`config.mk`:
```
export PLATFORM = asap7
export DESIGN_NAME = regfile_mp
export DESIGN_NICKNAME = d
export VERILOG_FILES = /design/src/rtl/regfile_mp.sv
export SDC_FILE = /design/constraint.sdc
export NUM_CORES = 2
export LEC_CHECK = 0
export BUFFER_PORTS_ARGS = -buffer_cell BUFx2_ASAP7_75t_R
export CORE_UTILIZATION = 47
export CORNER = WC
export CTS_CLUSTER_DIAMETER = 30
export DETAILED_ROUTE_END_ITERATION = 6
export PLACE_DENSITY = 0.72
export SYNTH_ARGS = -nofsm -noshare
export SYNTH_HDL_FRONTEND = slang
export SYNTH_SLANG_ARGS = --single-unit
```
`constraint.sdc`:
```
# times in ps, capacitances in fF
create_clock -name clk -period 600 [get_ports clk]
set_input_delay 60 -clock clk [delete_from_list [all_inputs] [get_ports clk]]
set_output_delay 60 -clock clk [all_outputs]
set_load 1 [all_outputs]
```
`src/rtl/regfile_mp.sv`:
```
// -----------------------------------------------------------------------------
// regfile_mp
//
// Parametrised multi-port integer register file for the K_DSP core. It sits
// between decode/issue, which reads operands and issues destinations, and
// writeback, which writes results.
//
// Features:
//   - NREAD independent synchronous read ports (1-cycle latency).
//   - One write port. Register 0 is hardwired to zero.
//   - A per-register busy scoreboard for RAW hazard detection. Issue sets a
//     bit and writeback clears it. When both hit the same index on one edge,
//     the set wins, because a newer producer is still outstanding.
//
// Optional feature (macro REGFILE_BYPASS_EN):
//   - Defined   : write-first. A read that collides with a same-edge write
//                 returns wr_data and the post-update busy bit.
//   - Undefined : read-first. A colliding read returns the pre-write value
//                 and the pre-update busy bit.
//
// Parameters:
//   XLEN  - data width in bits
//   NREGS - number of registers (power of two, >= 2)
//   NREAD - number of read ports (1..4)
//
// Ports:
//   clk         in   single clock, rising edge
//   reset       in   synchronous, active-high
//   rs_en       in   [NREAD]        per-port read enable
//   rs_index    in   [NREAD*AW]     port p index at [p*AW +: AW]
//   rs_data     out  [NREAD*XLEN]   registered read data, port p at [p*XLEN +: XLEN]
//   rs_valid    out  [NREAD]        read data valid, one cycle after rs_en
//   rs_busy     out  [NREAD]        scoreboard bit of the sampled index
//   wr_en       in                  write enable
//   wr_index    in   [AW]           write index
//   wr_data     in   [XLEN]         write data
//   issue_en    in                  mark issue_index as having an outstanding write
//   issue_index in   [AW]           destination register being issued
// -----------------------------------------------------------------------------
module regfile_mp #(
    parameter int XLEN  = 32,
    parameter int NREGS = 32,
    parameter int NREAD = 2,
    localparam int AW   = $clog2(NREGS)
) (
    input  logic                  clk,
    input  logic                  reset,
    input  logic [NREAD-1:0]      rs_en,
    input  logic [NREAD*AW-1:0]   rs_index,
    output logic [NREAD*XLEN-1:0] rs_data,
    output logic [NREAD-1:0]      rs_valid,
    output logic [NREAD-1:0]      rs_busy,
    input  logic                  wr_en,
    input  logic [AW-1:0]         wr_index,
    input  logic [XLEN-1:0]       wr_data,
    input  logic                  issue_en,
    input  logic [AW-1:0]         issue_index
);

    // Storage and scoreboard state
    logic [XLEN-1:0]       r_regs [NREGS];
    logic [NREGS-1:0]      r_busy;

    // Registered read-port outputs
    logic [NREAD*XLEN-1:0] r_rs_data;
    logic [NREAD-1:0]      r_rs_valid;
    logic [NREAD-1:0]      r_rs_busy;

    // Qualified write and issue strobes. Index 0 never takes effect.
    logic                  w_wr_hit;
    logic                  w_issue_hit;
    logic [NREGS-1:0]      w_busy_next;

    // Per-port combinational read results. They are captured on the edge.
    logic [XLEN-1:0]       w_rd_data [NREAD];
    logic [NREAD-1:0]      w_rd_busy;

    assign w_wr_hit    = wr_en    && (wr_index    != '0);
    assign w_issue_hit = issue_en && (issue_index != '0);

    // Next scoreboard state. The clear is applied before the set, so a
    // same-index issue overrides the writeback.
    always_comb begin
        // NOTE: every variable assigned in always_comb gets a default first;
        // a path that leaves it unassigned would infer a latch.
        w_busy_next = r_busy;
        if (w_wr_hit) begin
            w_busy_next[wr_index] = 1'b0;
        end
        if (w_issue_hit) begin
            w_busy_next[issue_index] = 1'b1;
        end
        w_busy_next[0] = 1'b0;
    end

    // Read mux for each port. It applies the collision rule and the r0 override.
    always_comb begin
        for (int p = 0; p < NREAD; p++) begin
            w_rd_data[p] = r_regs[rs_index[p*AW +: AW]];
            w_rd_busy[p] = r_busy[rs_index[p*AW +: AW]];
`ifdef REGFILE_BYPASS_EN
            // Write-first: forward the value being written this edge and
            // report the busy bit as it will be after this edge.
            if (w_wr_hit && (rs_index[p*AW +: AW] == wr_index)) begin
                w_rd_data[p] = wr_data;
                w_rd_busy[p] = w_busy_next[wr_index];
            end
`endif
            if (rs_index[p*AW +: AW] == '0) begin
                w_rd_data[p] = '0;
                w_rd_busy[p] = 1'b0;
            end
        end
    end

    // Register array and scoreboard
    always_ff @(posedge clk) begin
        // NOTE: sequential state uses non-blocking assignments only, so every
        // flop samples pre-edge values regardless of statement order.
        if (reset) begin
            // NOTE: the array is deliberately reset. The architecture requires
            // all registers to read 0 after reset, so this cannot be a plain RAM.
            for (int i = 0; i < NREGS; i++) begin
                r_regs[i] <= '0;
            end
            r_busy <= '0;
        end else begin
            if (w_wr_hit) begin
                r_regs[wr_index] <= wr_data;
            end
            r_busy <= w_busy_next;
        end
    end

    // Read ports. An idle port drops valid and holds its data and busy bit.
    always_ff @(posedge clk) begin
        if (reset) begin
            r_rs_data  <= '0;
            r_rs_valid <= '0;
            r_rs_busy  <= '0;
        end else begin
            for (int p = 0; p < NREAD; p++) begin
                r_rs_valid[p] <= rs_en[p];
                if (rs_en[p]) begin
                    r_rs_data[p*XLEN +: XLEN] <= w_rd_data[p];
                    r_rs_busy[p]              <= w_rd_busy[p];
                end
            end
        end
    end

    assign rs_data  = r_rs_data;
    assign rs_valid = r_rs_valid;
    assign rs_busy  = r_rs_busy;

endmodule

```
==> impl_metrics.csv <==
group,metric,value,unit
route,drt_first_pass_iters,4,
timing,finClkSkew,18.3,ps
power_and_ir_drop,p_total,3810,uW
worst_setup_path,cpMaxStageDelayCell,"BUFx6f",
cts,clock-sinks,1091,
route,routed_via_density,9.96,
global_route,grt_max_degree,74,
floorplan,die-area,2110,um2
route,detail_route.drc_violations,0,
global_route,grt_usage,0.155,
route,finalWirelength,28600,um
route,vias,72334,
run,drv_cap,0,
global_route,overflow,0,
yosys,yosysWarnings,1,
yosys,async_flop_share,0,
timing,period_needed,438,ps
yosys,synth_ff_type,"DFFHQNx1",
worst_setup_path,timing.critical_path.from,"rs_index[5]",
yosys,syn_avg_cell_area,0.117,um2
timing,rsz0062_at_grt,"no",
cts,cts_tree,"done",
cts,cts.clk_slew.worst_paths,23,ps
floorplan,core_area,1920,um2
floorplan,pin_count,126,
finish,antenna_cells,0,
timing,holdWs,13.3,ps
worst_setup_path,crit_fanout,52,
route,wl_per_cell,3.94,um
cts,cts_buffer_depth,3,
floorplan,row_count,162,
worst_setup_path,cp-start-kind,"input port",
route,first_iter_violations,2393,
timing,clock.fmax,2290,MHz
power_and_ir_drop,peakVddDrop,2.93,mV
timing,finalCritPeriodShare,0.729,
yosys,synth_area,906,um2
status,outcome,"completed",
timing,finalSetupViolations,0,
worst_setup_path,cp_slowest_stage_delay,87,ps
placed_design,place.gp.congestion,0.619,
placed_design,preCtsSetupSlack,54.2,ps
cts,cts_setup_buffers,0,
yosys,ys_types,33,
finish,nNetsFinal,6860,
timing,hold_viol,0,
floorplan,start_util,0.473,
worst_setup_path,cp-end-kind,"register",
floorplan,die_h,45.9,um
timing,setup-tns-final,0,ps
yosys,netlist.top_cell.by_area,"DFFHQNx1",
yosys,yosysMostFrequentCell,"BUFx2",
worst_setup_path,cp.required,719,ps
placed_design,io_buffers,125,
hold_path,min_from,"issue_index[0]",
yosys,yosys.area.top_type_share,0.351,
yosys,syn-num-nets,7800,
power_and_ir_drop,power.leakage,11.1,uW
yosys,ys_seq_area_frac,0.351,
cts,cts_max_level,2,
floorplan,die_w,45.9,um
yosys,ys_top_cells_by_area,"DFFHQNx1 (35%), BUFx2 (11%), AO32x1 (8.7%)",
route,final_antenna_net_count,0,
worst_setup_path,crit_type,"in2reg",
timing,slew_headroom,0.115,
worst_setup_path,rr_startpoint,"r_busy[19]",
global_route,grt_pass1_vias,59192,
yosys,synth_commonest_cells,"BUFx2 (1358), DFFHQNx1 (1091), INVx1 (1085)",
yosys,ys_ff_latch,1091,
cts,cts_root_buf,"BUFx16f",
power_and_ir_drop,power_density,4310,nW/um2
cts,cts_buffers,60,
yosys,syn-instance-count,7742,
worst_setup_path,crit_chain,"BUFx8 > BUFx6f > NAND2x1 > OA211x2 > OR3x1 > AO32x1 > OR3x1 > AO32x1",
worst_setup_path,cp_data_arrival_time,557,ps
cts,insertion_delay,142,ps
global_route,grt_pass1_wl,39200,um
finish,syn_to_final_growth,-2.40,%
finish,drive_gt1_frac,0.252,
timing,worst_slew_pin_slew,283,ps
placed_design,hpwl,17500,um
hold_path,hold_path_class,"in2reg",
timing,slew_viol_final,0,
timing,fin_ws,162,ps
[cell families after synthesis]
logic type	after synthesis	synth area share
buf+inv	2541	0.173
compound gates	2842	0.353
simple gates	1268	0.123
flops	1091	0.351
[registers in the layout, indices dropped and copies added, names as in the netlist]
register	cells
rs_data	64
rs_busy	2
rs_valid	2
r_busy	31
r_regs	992
[metal layers]
layer / global-route usage / vias up / share of wire / wire [um]
M1: - / 24460 / - / -
M2: 0.343 / 38902 / 0.29 / 8220
M3: 0.310 / 8003 / 0.47 / 13300
M4: 0.0662 / 939 / 0.20 / 5800
M5: 0.0386 / 28 / 0.043 / 1230
M6: 0 / 2 / 0.0011 / 31
M7: 0 / - / 0 / 0
[worst max-delay path, delay by kind of cell]
family | cells | cell delay [ps]
AOI/OAI and AO/OA | 3 | 174
buffers and inverters | 2 | 136
and+or+nand+nor | 3 | 124
[final timing paths]
path,to,slack (ps),depth (start not counted)
worst max-delay path,rs_data[62],162,8
worst max register to register,rs_busy[0],191,6
worst min-delay path,r_busy[26],13,4
worst min register to register,r_busy[16],78,1
[placed cells by master, fill, tap and decap left out, types with 174 or more instances in the layout]
master,instances
AND2x2,174
AO21x1,631
AO22x1,257
AO32x1,675
BUFx2,283
DFFHQNx1,1091
INVx1,1079
NAND2x1,593
NOR2x1,275
OA211x2,440
OA21x2,462
[power by group]
part	switching, uW	total (uW)	internal (uW)
Sequential	11.4	1740	1730
Clock	640	1560	917
Combinational	314	509	188
[stage by stage]
step | instance area [um2] | util | instances
finish | 885 | 0.461 | 7259
floorplan | 906 | - | 7742
CTS | 885 | 0.461 | 7259
global placement | 849 | 0.443 | 7123
global route | 885 | 0.461 | 7259
detailed placement | 849 | 0.443 | 7123
[final cells by class]
cell class                      count  area, um2
Clock buffer                       91       30.8
Multi-Input combinational cell   4110        432
Inverter                         1085       47.7
Clock inverter                     22       3.40
Timing Repair Buffer              454       41.0
Sequential cell                  1091        318
Tap cell                          406       11.8
Fill cell                        9152       1030
[repair_timing]
action                    4_1_cts  5_1_grt
resized for setup               0        0
hold buffers                   23        0
hold endpoints to repair       47        0
Note: power is estimated with default switching activity, not from simulation.
